`config.mk`:
```
export PLATFORM = ihp-sg13g2
export DESIGN_NAME = mixcol_serial_ctrl
export DESIGN_NICKNAME = d
export VERILOG_FILES = /design/src/rtl/mixcol_serial_ctrl.sv
export SDC_FILE = /design/constraint.sdc
export NUM_CORES = 1
export LEC_CHECK = 0
export BUFFER_PORTS_ARGS = -buffer_cell sg13g2_buf_4
export CORE_MARGIN = 20
export CORE_UTILIZATION = 56
export DETAILED_ROUTE_END_ITERATION = 16
export PLACE_DENSITY_LB_ADDON = 0.1
export SKIP_LAST_GASP = 1
export SLEW_MARGIN = 5
export SYNTH_ARGS = -nofsm -noshare
export SYNTH_HDL_FRONTEND = slang
export SYNTH_SLANG_ARGS = --single-unit
```
`constraint.sdc`:
```
create_clock -name i_Clk -period 6.4 [get_ports i_Clk]
set_clock_uncertainty 0.1 [all_clocks]
set_input_delay 0.96 -clock i_Clk [delete_from_list [all_inputs] [get_ports i_Clk]]
set_output_delay 0.96 -clock i_Clk [all_outputs]
set_load 0.03 [all_outputs]
```
`src/rtl/mixcol_serial_ctrl.sv`:
```
// mixcol_serial_ctrl: column-serial MixColumns scheduler.
// Accepts a full AES state, runs its columns one per cycle through a single
// shared GF(2^8) column mixer, writes each result back into the state buffer,
// then presents the mixed state downstream over valid/ready.
// Optional build macro MIXCOL_BYPASS_EN adds i_Bypass: a state accepted with
// i_Bypass=1 skips mixing and is presented unmodified (final AES round).
module mixcol_serial_ctrl #(
  parameter int NUM_COLS = 4
) (
  input  logic                    i_Clk,
  input  logic                    i_Rst,
  input  logic                    i_Valid,
  output logic                    o_Ready,
  input  logic [32*NUM_COLS-1:0]  i_Data,
`ifdef MIXCOL_BYPASS_EN
  input  logic                    i_Bypass,
`endif
  output logic                    o_Valid,
  input  logic                    i_Ready,
  output logic [32*NUM_COLS-1:0]  o_Data,
  output logic                    o_Busy
);

  localparam int            CW       = (NUM_COLS > 1) ? $clog2(NUM_COLS) : 1;
  localparam logic [CW-1:0] LAST_COL = CW'(NUM_COLS - 1);

  typedef enum logic [1:0] {IDLE, RUN, DONE} state_t;

  state_t                 state_q, state_d;
  logic [CW-1:0]          col_q;
  logic [31:0]            buf_q [NUM_COLS];
  logic [32*NUM_COLS-1:0] out_q;
  logic [31:0]            col_mixed;
  logic [32*NUM_COLS-1:0] merged;
  logic                   bypass;
  logic                   accept;

`ifdef MIXCOL_BYPASS_EN
  assign bypass = i_Bypass;
`else
  assign bypass = 1'b0;
`endif

  // Multiply a byte by x in GF(2^8) modulo 0x11B.
  function automatic logic [7:0] xtime(input logic [7:0] b);
    return {b[6:0], 1'b0} ^ (b[7] ? 8'h1B : 8'h00);
  endfunction

  // One MixColumns column: rows 02 03 01 01, rotated per output byte.
  function automatic logic [31:0] mix_column(input logic [31:0] c);
    logic [7:0] a0, a1, a2, a3;
    a0 = c[31:24];
    a1 = c[23:16];
    a2 = c[15:8];
    a3 = c[7:0];
    return {xtime(a0) ^ xtime(a1) ^ a1 ^ a2 ^ a3,
            a0 ^ xtime(a1) ^ xtime(a2) ^ a2 ^ a3,
            a0 ^ a1 ^ xtime(a2) ^ xtime(a3) ^ a3,
            xtime(a0) ^ a0 ^ a1 ^ a2 ^ xtime(a3)};
  endfunction

  // The shared column mixer, fed by the column currently being processed.
  assign col_mixed = mix_column(buf_q[col_q]);
  assign accept    = i_Valid & o_Ready;
  assign o_Data    = out_q;

  // Full state as it will look after this cycle's write-back; captured into
  // the output register on the last RUN cycle.
  always_comb begin
    merged = '0;
    for (int i = 0; i < NUM_COLS; i++) begin
      merged[32*(NUM_COLS-i)-1 -: 32] = (CW'(i) == col_q) ? col_mixed : buf_q[i];
    end
  end

  // State register.
  always_ff @(posedge i_Clk or posedge i_Rst) begin
    if (i_Rst) begin
      state_q <= IDLE;
    end else begin
      // NOTE: sequential state uses <= so every register samples pre-edge values.
      state_q <= state_d;
    end
  end

  // Next-state and handshake outputs, all decoded from the current state.
  always_comb begin
    // NOTE: every output gets a default first so no path leaves one unassigned (no latch).
    state_d = state_q;
    o_Ready = 1'b0;
    o_Valid = 1'b0;
    o_Busy  = 1'b0;
    case (state_q)
      IDLE: begin
        o_Ready = 1'b1;
        if (i_Valid) state_d = bypass ? DONE : RUN;
      end
      RUN: begin
        o_Busy = 1'b1;
        if (col_q == LAST_COL) state_d = DONE;
      end
      DONE: begin
        o_Valid = 1'b1;
        if (i_Ready) state_d = IDLE;
      end
      default: state_d = IDLE;
    endcase
  end

  // Datapath: load on accept, write one mixed column back per RUN cycle,
  // and update the output register only when a complete state is ready.
  always_ff @(posedge i_Clk or posedge i_Rst) begin
    if (i_Rst) begin
      col_q <= '0;
      out_q <= '0;
      // NOTE: the state buffer is reset on purpose: it is small, and a defined
      // all-zero value after reset keeps partial states from ever leaking out.
      for (int i = 0; i < NUM_COLS; i++) buf_q[i] <= '0;
    end else begin
      case (state_q)
        IDLE: begin
          if (accept) begin
            col_q <= '0;
            for (int i = 0; i < NUM_COLS; i++) buf_q[i] <= i_Data[32*(NUM_COLS-i)-1 -: 32];
            if (bypass) out_q <= i_Data;
          end
        end
        RUN: begin
          buf_q[col_q] <= col_mixed;
          if (col_q == LAST_COL) begin
            col_q <= '0;
            out_q <= merged;
          end else begin
            col_q <= col_q + 1'b1;
          end
        end
        default: ;
      endcase
    end
  end

endmodule

```
# Word-level counts from Yosys, hierarchy flattened
# Index checks and enable logic that the tools add are counted.
dict set report totals {
  ff_bits 260
  latch_bits 0
  ram_bits 0
  rom_bits 0
  in_bits 132
  out_inout_bits 131
  word_cells 75
  mem_count 0
}
dict set report op_classes {
  add_sub_neg 1
  n_mul 0
  n_div 0
  order_cmp 2
  eq_ne 10
  shifts 0
  mux 26
  bitwise_logic 22
  n_reduce_logical 7
}
# cell n
set ops {}
lappend ops {{128-bit one-hot mux with 2 select lines} 1}
lappend ops {{32-bit 2-to-1 mux} 7}
lappend ops {{128-bit bitwise mux} 1}
lappend ops {{128-bit 2-to-1 mux} 1}
lappend ops {{8-bit bitwise XOR} 16}
lappend ops {{32-bit binary-select mux with 2-bit select} 1}
lappend ops {{32-bit demux with 2-bit select} 1}
lappend ops {{8-bit by 5-bit bitwise XOR with 8-bit output} 4}
lappend ops {{5-bit 2-to-1 mux} 4}
lappend ops {{2-bit 2-to-1 mux} 5}
lappend ops {{2-bit != test, second input constant} 4}
lappend ops {{2-bit one-hot mux with 3 select lines} 1}
lappend ops {{2-bit equality test, first input constant} 2}
lappend ops {{2-bit equality test, second input constant} 2}
lappend ops {{2-bit zero test} 2}
lappend ops {{2-bit one-hot mux with 2 select lines} 1}
lappend ops {{2-bit AND reduction} 2}
lappend ops {{3-bit greater-or-equal comparator, second input constant} 1}
lappend ops {{3-bit by 1-bit < comparator with 1-bit output, second input constant} 1}
lappend ops {{1-bit 2-to-1 mux} 3}
lappend ops {{2-bit inverter with 3-bit output} 1}
lappend ops {{3-bit AND reduction} 1}
lappend ops {{2-bit by 1-bit adder with 2-bit output, second input constant} 1}
lappend ops {{1-bit by 2-bit equality test with 1-bit output, first input constant} 1}
lappend ops {{other kinds (4)} 4}

# Longest topological paths before layout
# Gate-level depths: netlist (run 1).
dict set report logic_depth {
  depth_word 12
  ltp_mapped 12
}

# Worst setup path after synthesis (run 1)
# No wires, ideal clock.
dict set report synth_timing {
  path_kind {input port to flip-flop}
  startpoint {input port i_Valid}
  endpoint {register buf_q[100] in the netlist's numbering}
  setup_time_ps 130
  arrival_time_ps 1711
  t_required_ps 6170
  path_slack_ps 4458
  cell_stages 7
  cell_sequence {nor2b_1 > a21oi_1 > or2_1 > buf_1 > buf_1 > mux2_1 > o21ai_1}
}
dict set report synth_between {
  elab_chain_cells 3
}
# element line_no
set synth_lines {}
lappend synth_lines {{start, declared} 12} ;# input logic i_Valid,
lappend synth_lines {{1-bit bitwise AND} 64} ;# assign accept = i_Valid & o_Ready;
lappend synth_lines {{2-bit != test (no source line)} n/a}
lappend synth_lines {{2-bit AND reduction (no source line)} n/a}
lappend synth_lines {{end signal, assigned by index} 129} ;# buf_q[col_q] <= col_mixed;
lappend synth_lines {{end, declared} 31} ;# logic [31:0] buf_q [NUM_COLS];
# No other way between the ends.
# A chain may end at the register's enable or synchronous reset.

# Worst setup path after layout (run 1)
dict set report layout_timing {
  startpoint {register state_q[1]}
  endpoint {register out_q[81], in the netlist o_Data[81]}
}
dict set report layout_between {
  elab_chain_cells 2
}
# element line_no
set layout_lines {}
lappend layout_lines {{start, declared} 29} ;# state_t state_q, state_d;
lappend layout_lines {{start signal, assigned} 82} ;# state_q <= state_d;
lappend layout_lines {{2-bit by 1-bit equality test with 1-bit output} 120} ;# case (state_q)
lappend layout_lines {{2-bit AND reduction (no source line)} n/a}
lappend layout_lines {{end signal, assigned} 125} ;# if (bypass) out_q <= i_Data;
lappend layout_lines {{end signal, assigned} 132} ;# out_q <= merged;
lappend layout_lines {{end, declared} 32} ;# logic [32*NUM_COLS-1:0] out_q;
# No other way between the ends.

==> results of run 1 <==
worst paths after layout:
path / end / cells past startpoint / slack, ps / from
min in group asynchronous: o_Data[66]$_DFFE_PP0P_ / 2 / 950 / i_Rst
worst min register to register: o_Data[100]$_DFFE_PP0P_ / 2 / 180 / o_Data[100]$_DFFE_PP0P_
worst min-delay path: o_Data[100]$_DFFE_PP0P_ / 2 / 180 / o_Data[100]$_DFFE_PP0P_
worst max-delay path: o_Data[81]$_DFFE_PP0P_ / 11 / 3850 / state_q[1]$_DFFE_PP0P_
max in group asynchronous: buf_q[19]$_DFFE_PP0P_ / 8 / 3970 / i_Rst
worst max register to register: o_Data[81]$_DFFE_PP0P_ / 11 / 3850 / state_q[1]$_DFFE_PP0P_
registers in the layout, summed over array words and instances, names as in the netlist:
register	count
state_q	2
o_Data	128
col_q	2
buf_q	128
kinds of logic (layout without fill, tap and decap cells):
logic type	Yosys count	count (layout)	synth area share, %
muxes	128	128	12.76
buffers and inverters	191	563	5.903
xor gates and xnor gates	109	109	6.818
DFF	260	260	54.89
AOI/OAI and AO/OA	394	394	15.92
and+or+nand+nor	115	115	3.714
layout by cell type (no fill, tap or decap), drive strengths merged, types with 28 or more instances in the layout:
cell type,instances
nand2,101
buf,462
a21o,32
inv,101
xor2,28
dfrbpq,260
mux2,96
xnor2,81
o21ai,356
mux4,32
stage by stage:
stage	hold WS, ps	instances
floorplan	189.9	1197
global placement	173.2	1519
detailed placement	178.9	1519
CTS	187.2	1569
global route	203.2	1569
finish	183.8	1569
tightest hold or removal path: stages (launching register included):
cell             delay [ps]
sg13g2_dfrbpq_1         180
sg13g2_nand2_1           40
sg13g2_o21ai_1           40
per-layer routing:
layer   up-vias  GRT usage, %  routed length, um  part of all wire (%)
Metal5        -             0                 32                 0.058
Metal4        2        0.1857               1644                   3.0
Metal3      234         20.91              26570                    48
Metal2     4740         27.94              26670                    49
Metal1     5073             -                  -                     -
cell type report:
type / instances / area [um2] / share of cell area (%)
inverter: 100 / 544.3 / 1.857
clock buffer: 49 / 2027 / 6.913
sequential: 260 / 12740 / 43.45
clock inverter: 1 / 10.89 / 0.03713
multi-input combinational: 746 / 9099 / 31.04
timing repair buffer: 413 / 4899 / 16.71
==> flow_metrics.env, run 1 <==
export IMPL_status="finished clean"
export IMPL_fp_dieH_um=243.6
export IMPL_crit_family="buffers and inverters"
export IMPL_tritoncts="built"
export IMPL_top_level_i_o_count=263
export IMPL_worstSetupEndpointType="register"
export IMPL_grt_remaining_overflow=0
export IMPL_fin_util_pct=72.07
export IMPL_tap_cells=0
export IMPL_postSynthCellCount=1197
export IMPL_core_region_area_um2=40680
export IMPL_final_max_slew_violation_count=0
export IMPL_max_slew_margin_pct=77.46
export IMPL_worst_ep_required_time_ps=6490
export IMPL_antennaDiodeCount=0
export IMPL_crit_path_cell_trace="inv_1 > nand2_1 > inv_1 > nand2_1 > buf_1 > buf_1 > buf_1 > buf_1 > buf_1 > buf_1 > mux2_1"
export IMPL_drc=0
export IMPL_htree_num_levels=3
export IMPL_start_kind="register"
export IMPL_post_cts_resize_count=0
export IMPL_worstSkewPairLatency_ps=300
export IMPL_cts_made_buffers=42
export IMPL_timing_critical_path_arrival_ps=2640
export IMPL_n_fill_cell=1695
export IMPL_worstPathMaxFanout=8
export IMPL_dp_hpwl_um=44010
export IMPL_setup_total_negative_slack_ps=0
export IMPL_worst_path_buf_inv=8
export IMPL_synthesis_area_per_instance_um2=19.39
export IMPL_synthTopCellsByCount="sg13g2_o21ai_1 (356), sg13g2_dfrbpq_1 (260), sg13g2_nand2_1 (101), sg13g2_inv_1 (100), sg13g2_mux2_1 (96)"
export IMPL_critical_path_slowest_cell="sg13g2_dfrbpq_1"
export IMPL_synth_largest_area_cell="sg13g2_dfrbpq_1"
export IMPL_yosys_top_cells_area="sg13g2_dfrbpq_1 (55%), sg13g2_o21ai_1 (14%), sg13g2_mux2_1 (7.5%)"
export IMPL_area_growth_pct=26.33
export IMPL_floorplan_die_area_um2=59320
export IMPL_ys_ff_latch=260
export IMPL_global_route_wire_length_before_repair_um=81410
export IMPL_crit_path_frequent_cell="sg13g2_buf_1"
export IMPL_row_count=53
export IMPL_layout_cell_area_non_filler_um2=29320
export IMPL_fraction_of_final_layout_cells_sized_beyond_drive_strength_1_pct=19.89
export IMPL_place_ws_ps=3659
export IMPL_drt_pass1_iterations=4
export IMPL_postSynth_topFlopCell="sg13g2_dfrbpq_1"
export IMPL_synthMostInstantiatedCell="sg13g2_o21ai_1"
export IMPL_setup_violations_final=0
export IMPL_max_fanout_violation_count=0
export IMPL_via_count=10050
export IMPL_cts_root_buf="sg13g2_buf_8"
export IMPL_route_final_wire_length_um=54920
export IMPL_synthDominantCellAreaShare_pct=54.89
export IMPL_kind_of_path_behind_the_tightest_hold_check="register to register"
export IMPL_drtIter0Drc=483
export IMPL_detail_route_antenna_nets=0
export IMPL_grt_max_degree=9
export IMPL_postPlaceCellArea_um2=27280
export IMPL_place_congestion=0.5594
export IMPL_setup_slack_ps=3849
export IMPL_final_hold_violation_count=0
export IMPL_grt_pass1_vias=10600
export IMPL_path_class="register to register"
export IMPL_postCtsSetupRepairBufs=0
export IMPL_tightestPinTransition_ps=565.1
export IMPL_design_final_nets=1695
export IMPL_ys_warn_count=1
export IMPL_die_outline_width_um=243.6
export IMPL_synth_lib_cells_used_distinct=21
export IMPL_cap_violations=0
export IMPL_grt_antenna_before_repair=0
export IMPL_finalWorstPathRequiredPeriod_ps=2551
export IMPL_period_share_pct=39.86
export IMPL_slowest_delay_ps=260
export IMPL_clock_transition_at_the_registers_of_the_reported_paths_ps=30
export IMPL_sequential_area_share_after_synthesis_pct=54.89
export IMPL_detail_route_wl_per_cell_um=35.01
export IMPL_post_cts_hold_buffer_count=0
export IMPL_buffer_ports_inserted=262
export IMPL_grt_setup_unrepaired="false"
export IMPL_cts_max_path_buffers=3
export IMPL_fmax_mhz=392.0
export IMPL_cts_num_sinks=260
export IMPL_post_drt_via_cell_ratio=6.405
export IMPL_grt_usage_pct=12.09
export IMPL_post_synth_instance_area_um2=23210
export IMPL_initial_utilization_pct=57.05
export IMPL_synth_nets=1329
Power of run 1 is left out: the tool's default activity adds up to more than one toggle a clock period on the data nets, which glitch-free logic cannot reach.
==> inputs of run 2 (changes only) <==
CORE_UTILIZATION = 51   (was 56)
clock period = 2.2 ns   (was 6.4 ns; I/O delays follow)
==> run 2 against run 1 <==
  * Register-to-register slack worse by 3700 ps
  * Setup slack worse by 3700 ps
  * Non-clock buffer count up 28
  * Maximum frequency is 26% higher
  * Clock-buffer cell count is the same
  * Critical path type unchanged
==> flow_metrics.env, run 2 (synthesis gave the netlist of run 1 again) <==
export IMPL_initial_utilization_pct=52.38
export IMPL_final_hold_violation_count=0
export IMPL_critical_path_slowest_cell="sg13g2_xnor2_1"
export IMPL_post_drt_via_cell_ratio=6.352
export IMPL_worstHoldStart="i_Ready"
export IMPL_fin_util_pct=66.81
export IMPL_cts_made_buffers=42
export IMPL_antennaDiodeCount=0
export IMPL_worstPathMaxFanout=8
export IMPL_drtIter0Drc=536
export IMPL_kind_of_path_behind_the_tightest_hold_check="input pin to register"
export IMPL_grt_antenna_before_repair=0
export IMPL_dp_hpwl_um=46260
export IMPL_reg_to_reg_startpoint="col_q[0]$_DFFE_PP0P_"
export IMPL_fraction_of_final_layout_cells_sized_beyond_drive_strength_1_pct=21.10
export IMPL_ff2ff_path_depth=8
export IMPL_mostFrequentLayoutCell="sg13g2_o21ai_1"
export IMPL_timing_critical_path_arrival_ps=2080
export IMPL_path_class="register to register"
export IMPL_place_congestion=0.5569
export IMPL_mostFrequentLayoutCells="sg13g2_o21ai_1 (356), sg13g2_buf_4 (265), sg13g2_dfrbpq_1 (260)"
export IMPL_worst_path_buf_inv=3
export IMPL_row_count=55
export IMPL_core_region_area_um2=44310
export IMPL_period_share_pct=91.80
export IMPL_post_cts_resize_count=0
export IMPL_fp_dieH_um=253.3
export IMPL_status="finished clean"
export IMPL_final_max_slew_violation_count=0
export IMPL_grt_setup_unrepaired="false"
export IMPL_tritoncts="built"
export IMPL_grt_remaining_overflow=0
export IMPL_routed_wl_metal3_um=28160
export IMPL_max_fanout_violation_count=0
export IMPL_top_level_i_o_count=263
export IMPL_regToRegSetupSlack_ps=180
export IMPL_post_cts_hold_buffer_count=0
export IMPL_crit_start="col_q[0]$_DFFE_PP0P_"
export IMPL_start_kind="register"
export IMPL_detail_route_antenna_nets=0
export IMPL_global_route_wire_length_before_repair_um=85200
export IMPL_worstSetupEndpointType="register"
export IMPL_cts_num_sinks=260
export IMPL_worstSkewPairLatency_ps=310
export IMPL_setup_total_negative_slack_ps=0
export IMPL_route_final_wire_length_um=57640
export IMPL_detail_route_wl_per_cell_um=36.09
export IMPL_crit_reg2reg_capture="buf_q[95]$_DFFE_PP0P_"
export IMPL_min_path_cells=3
export IMPL_tightestPinTransition_ps=420.1
export IMPL_floorplan_die_area_um2=64170
export IMPL_crit_path_cell_trace="buf_1 > buf_2 > buf_1 > mux4_1 > xnor2_1 > xor2_1 > xnor2_1 > o21ai_1"
export IMPL_drc=0
export IMPL_max_slew_margin_pct=83.25
export IMPL_cap_violations=0
export IMPL_die_outline_width_um=253.3
export IMPL_drt_metal2_wl_um=28110
export IMPL_tap_cells=0
export IMPL_route_metal4_wl_um=1354
export IMPL_setup_violations_final=0
export IMPL_slowest_delay_ps=330
export IMPL_grt_pass1_vias=10920
export IMPL_clock_transition_at_the_registers_of_the_reported_paths_ps=30
export IMPL_cts_max_path_buffers=3
export IMPL_via_count=10140
export IMPL_grt_max_degree=9
export IMPL_design_final_nets=1723
export IMPL_buffer_ports_inserted=262
export IMPL_fmax_mhz=495.1
export IMPL_crit_family="XOR/XNOR gates"
export IMPL_area_growth_pct=27.55
export IMPL_htree_num_levels=3
export IMPL_postCtsSetupRepairBufs=0
export IMPL_cts_root_buf="sg13g2_buf_8"
export IMPL_drt_pass1_iterations=5
export IMPL_timing_hold_worst_endpoint="state_q[1]$_DFFE_PP0P_"
export IMPL_worst_ep_required_time_ps=2260
export IMPL_finalWorstPathRequiredPeriod_ps=2020
export IMPL_hold_ws_ps=157.0
export IMPL_n_fill_cell=2039
export IMPL_grt_usage_pct=11.63
## run 2: cell count changes in the layout (fill, tap and decap cells not counted), sizes merged
| cell | change |
|---|---|
| buf | +28 |
## run 2: routing by layer
layer,share of wire (%),global-route usage (%),up-vias
Metal3,49,20.26,212
Metal5,0.023,0,-
Metal1,-,-,5143
Metal2,49,26.82,4785
Metal4,2.3,0.08737,4
## run 2: layout make-up
type	instances	area, um2	share of cell area [%]
clock inverter	1	10.89	0.03678
inverter	100	549.8	1.857
timing repair buffer	441	5176	17.49
multi-input combinational	746	9099	30.74
clock buffer	49	2027	6.847
sequential	260	12740	43.03
## run 2: worst max-delay path by stage
stage                                   to  cells after the start
floorplan             buf_q[0]$_DFFE_PP0P_                      1
global placement     buf_q[95]$_DFFE_PP0P_                      8
global route         buf_q[95]$_DFFE_PP0P_                      8
CTS                  buf_q[95]$_DFFE_PP0P_                      8
detailed placement  buf_q[127]$_DFFE_PP0P_                      8
finish               buf_q[95]$_DFFE_PP0P_                      8
## run 2: per-stage QoR
step | cell area (um2) | worst slack (ps) | cells
2_1_floorplan | 23210 | 420.9 | 1197
3_3_place_gp | 27560 | 201.9 | 1547
3_5_place_dp | 27560 | 196.6 | 1547
4_1_cts | 29600 | 178.6 | 1597
5_1_grt | 29600 | 11.47 | 1597
6_report | 29600 | 180.4 | 1597
## run 2: worst register-to-register path, delay by kind of cell (launching register included)
kind,cells,stage delay [ps]
buf+inv,3,460
xor+xnor,3,720
flops,1,200
compound gates,1,150
mux,1,250
Power of run 2 is left out for the same reason.
==> inputs of run 3 (changes only) <==
BUFFER_PORTS_ARGS = not set   (was -buffer_cell sg13g2_buf_4)
CORE_UTILIZATION = 30   (was 51)
CTS_CLUSTER_SIZE = 7   (was not set)
DONT_BUFFER_PORTS = 1   (was not set)
==> run 3 against run 2 <==
  * Final area is 11% lower
  * Global-route usage is 3.4 points lower
  * Largest cell class unchanged
  * Maximum frequency is 0.45% lower
  * Highest routed layer unchanged
  * Critical path depth is the same
==> flow_metrics.env, run 3 (synthesis gave the netlist of run 1 again) <==
export IMPL_status="finished clean"
export IMPL_crit_path_cell_trace="buf_8 > buf_4 > buf_1 > mux4_1 > xnor2_1 > xor2_1 > xnor2_1 > o21ai_1"
export IMPL_tritoncts="built"
export IMPL_tightestPinTransition_ps=516.2
export IMPL_drtIter0Drc=379
export IMPL_route_metal4_wl_um=589
export IMPL_detail_route_antenna_nets=0
export IMPL_cts_num_sinks=260
export IMPL_finalWorstPathRequiredPeriod_ps=2029
export IMPL_worstPathMaxFanout=8
export IMPL_grt_pass1_vias=9958
export IMPL_kind_of_path_behind_the_tightest_hold_check="input pin to register"
export IMPL_cts_root_buf="sg13g2_buf_16"
export IMPL_place_congestion=0.5352
export IMPL_worst_path_buf_inv=3
export IMPL_max_fanout_violation_count=0
export IMPL_cts_made_buffers=47
export IMPL_drc=0
export IMPL_core_region_area_um2=75640
export IMPL_timing_critical_path_arrival_ps=2060
export IMPL_die_outline_width_um=318.1
export IMPL_final_max_slew_violation_count=0
export IMPL_start_kind="register"
export IMPL_top_level_i_o_count=263
export IMPL_max_slew_margin_pct=79.41
export IMPL_routed_wl_metal3_um=31520
export IMPL_fraction_of_final_layout_cells_sized_beyond_drive_strength_1_pct=6.361
export IMPL_grt_remaining_overflow=0
export IMPL_global_route_wire_length_before_repair_um=90370
export IMPL_cts_max_path_buffers=3
export IMPL_setup_total_negative_slack_ps=0
export IMPL_clock_transition_at_the_registers_of_the_reported_paths_ps=20
export IMPL_grt_antenna_before_repair=0
export IMPL_critical_path_slowest_cell="sg13g2_xnor2_1"
export IMPL_drt_metal2_wl_um=32810
export IMPL_design_final_nets=1482
export IMPL_fp_dieH_um=318.1
export IMPL_worstSkewPairLatency_ps=270
export IMPL_antennaDiodeCount=0
export IMPL_post_drt_via_cell_ratio=6.737
export IMPL_setup_violations_final=0
export IMPL_crit_family="XOR/XNOR gates"
export IMPL_fmax_mhz=492.9
export IMPL_tap_cells=0
export IMPL_drt_pass1_iterations=4
export IMPL_hold_ws_ps=145.4
export IMPL_worstSetupEndpointType="register"
export IMPL_dp_hpwl_um=52650
export IMPL_grt_setup_unrepaired="false"
export IMPL_floorplan_die_area_um2=101200
export IMPL_route_final_wire_length_um=64920
export IMPL_buffer_ports_inserted=0
export IMPL_worst_ep_required_time_ps=2230
export IMPL_final_hold_violation_count=0
export IMPL_row_count=72
export IMPL_area_growth_pct=13.39
export IMPL_htree_num_levels=3
export IMPL_initial_utilization_pct=30.68
export IMPL_slowest_delay_ps=310
export IMPL_cap_violations=0
export IMPL_via_count=9109
export IMPL_layout_cells_non_filler=1352
export IMPL_mostFrequentLayoutCells="sg13g2_o21ai_1 (356), sg13g2_dfrbpq_1 (260), sg13g2_buf_1 (161)"
export IMPL_period_share_pct=92.22
export IMPL_detail_route_wl_per_cell_um=48.02
export IMPL_grt_usage_pct=8.258
export IMPL_crit_path_frequent_cell="sg13g2_xnor2_1"
export IMPL_placedCellCount=1300
export IMPL_mostFrequentLayoutCell="sg13g2_o21ai_1"
export IMPL_post_cts_hold_buffer_count=0
export IMPL_path_class="register to register"
export IMPL_grt_max_degree=9
[run 3: cell count changes in the layout (fill, tap and decap cells not counted), sizes merged]
cell,previous run,this run
buf,490,245
[run 3: per-stage QoR]
stage,setup slack (ps),instance area [um2],utilization (%)
finish,171.2,26310,34.79
global route,24.52,26310,34.79
CTS,82.51,26290,34.75
detailed placement,99.88,24010,31.75
global placement,127.9,24010,31.75
floorplan,420.9,23210,-
[run 3: tightest hold or removal path: cells and delay by family]
kind | cells | cell delay (ps)
muxes | 1 | 90
AOI/OAI and AO/OA | 1 | 40
and+or+nand+nor | 1 | 20
[run 3: layout make-up]
cell class                      instances  area (um2)
Fill cell                            4795       49330
Sequential cell                       260       12740
Multi-Input combinational cell        746        9099
Clock buffer                           50        2268
Timing Repair Buffer                  195        1651
Inverter                              100       551.6
Clock inverter                          1       5.443
[run 3: timing repair]
action | 4_1_cts | 5_1_grt
setup buffers | 0 | 1
gates resized for setup | 0 | 1
endpoints found under the setup margin | 0 | 6
[run 3: worst paths after layout]
check                                        from                 endpoint  slack, ps  depth (start not counted)
max in group asynchronous                   i_Rst    buf_q[37]$_DFFE_PP0P_       1140                          4
max                          col_q[0]$_DFFE_PP0P_   buf_q[127]$_DFFE_PP0P_        170                          8
max reg2reg                  col_q[0]$_DFFE_PP0P_   buf_q[127]$_DFFE_PP0P_        170                          8
min reg2reg                buf_q[109]$_DFFE_PP0P_  o_Data[109]$_DFFE_PP0P_        220                          2
min                                   i_Data[105]   buf_q[105]$_DFFE_PP0P_        150                          3
min in group asynchronous                   i_Rst    buf_q[22]$_DFFE_PP0P_        250                          2
[run 3: routing by layer]
metal	GRT usage, %	share of wire (%)	vias up
Metal3	14.63	49	74
Metal2	18.77	51	4370
Metal1	-	-	4663
Metal4	0	0.91	2
Metal5	0	0.0092	-
Power of run 3 is left out for the same reason.
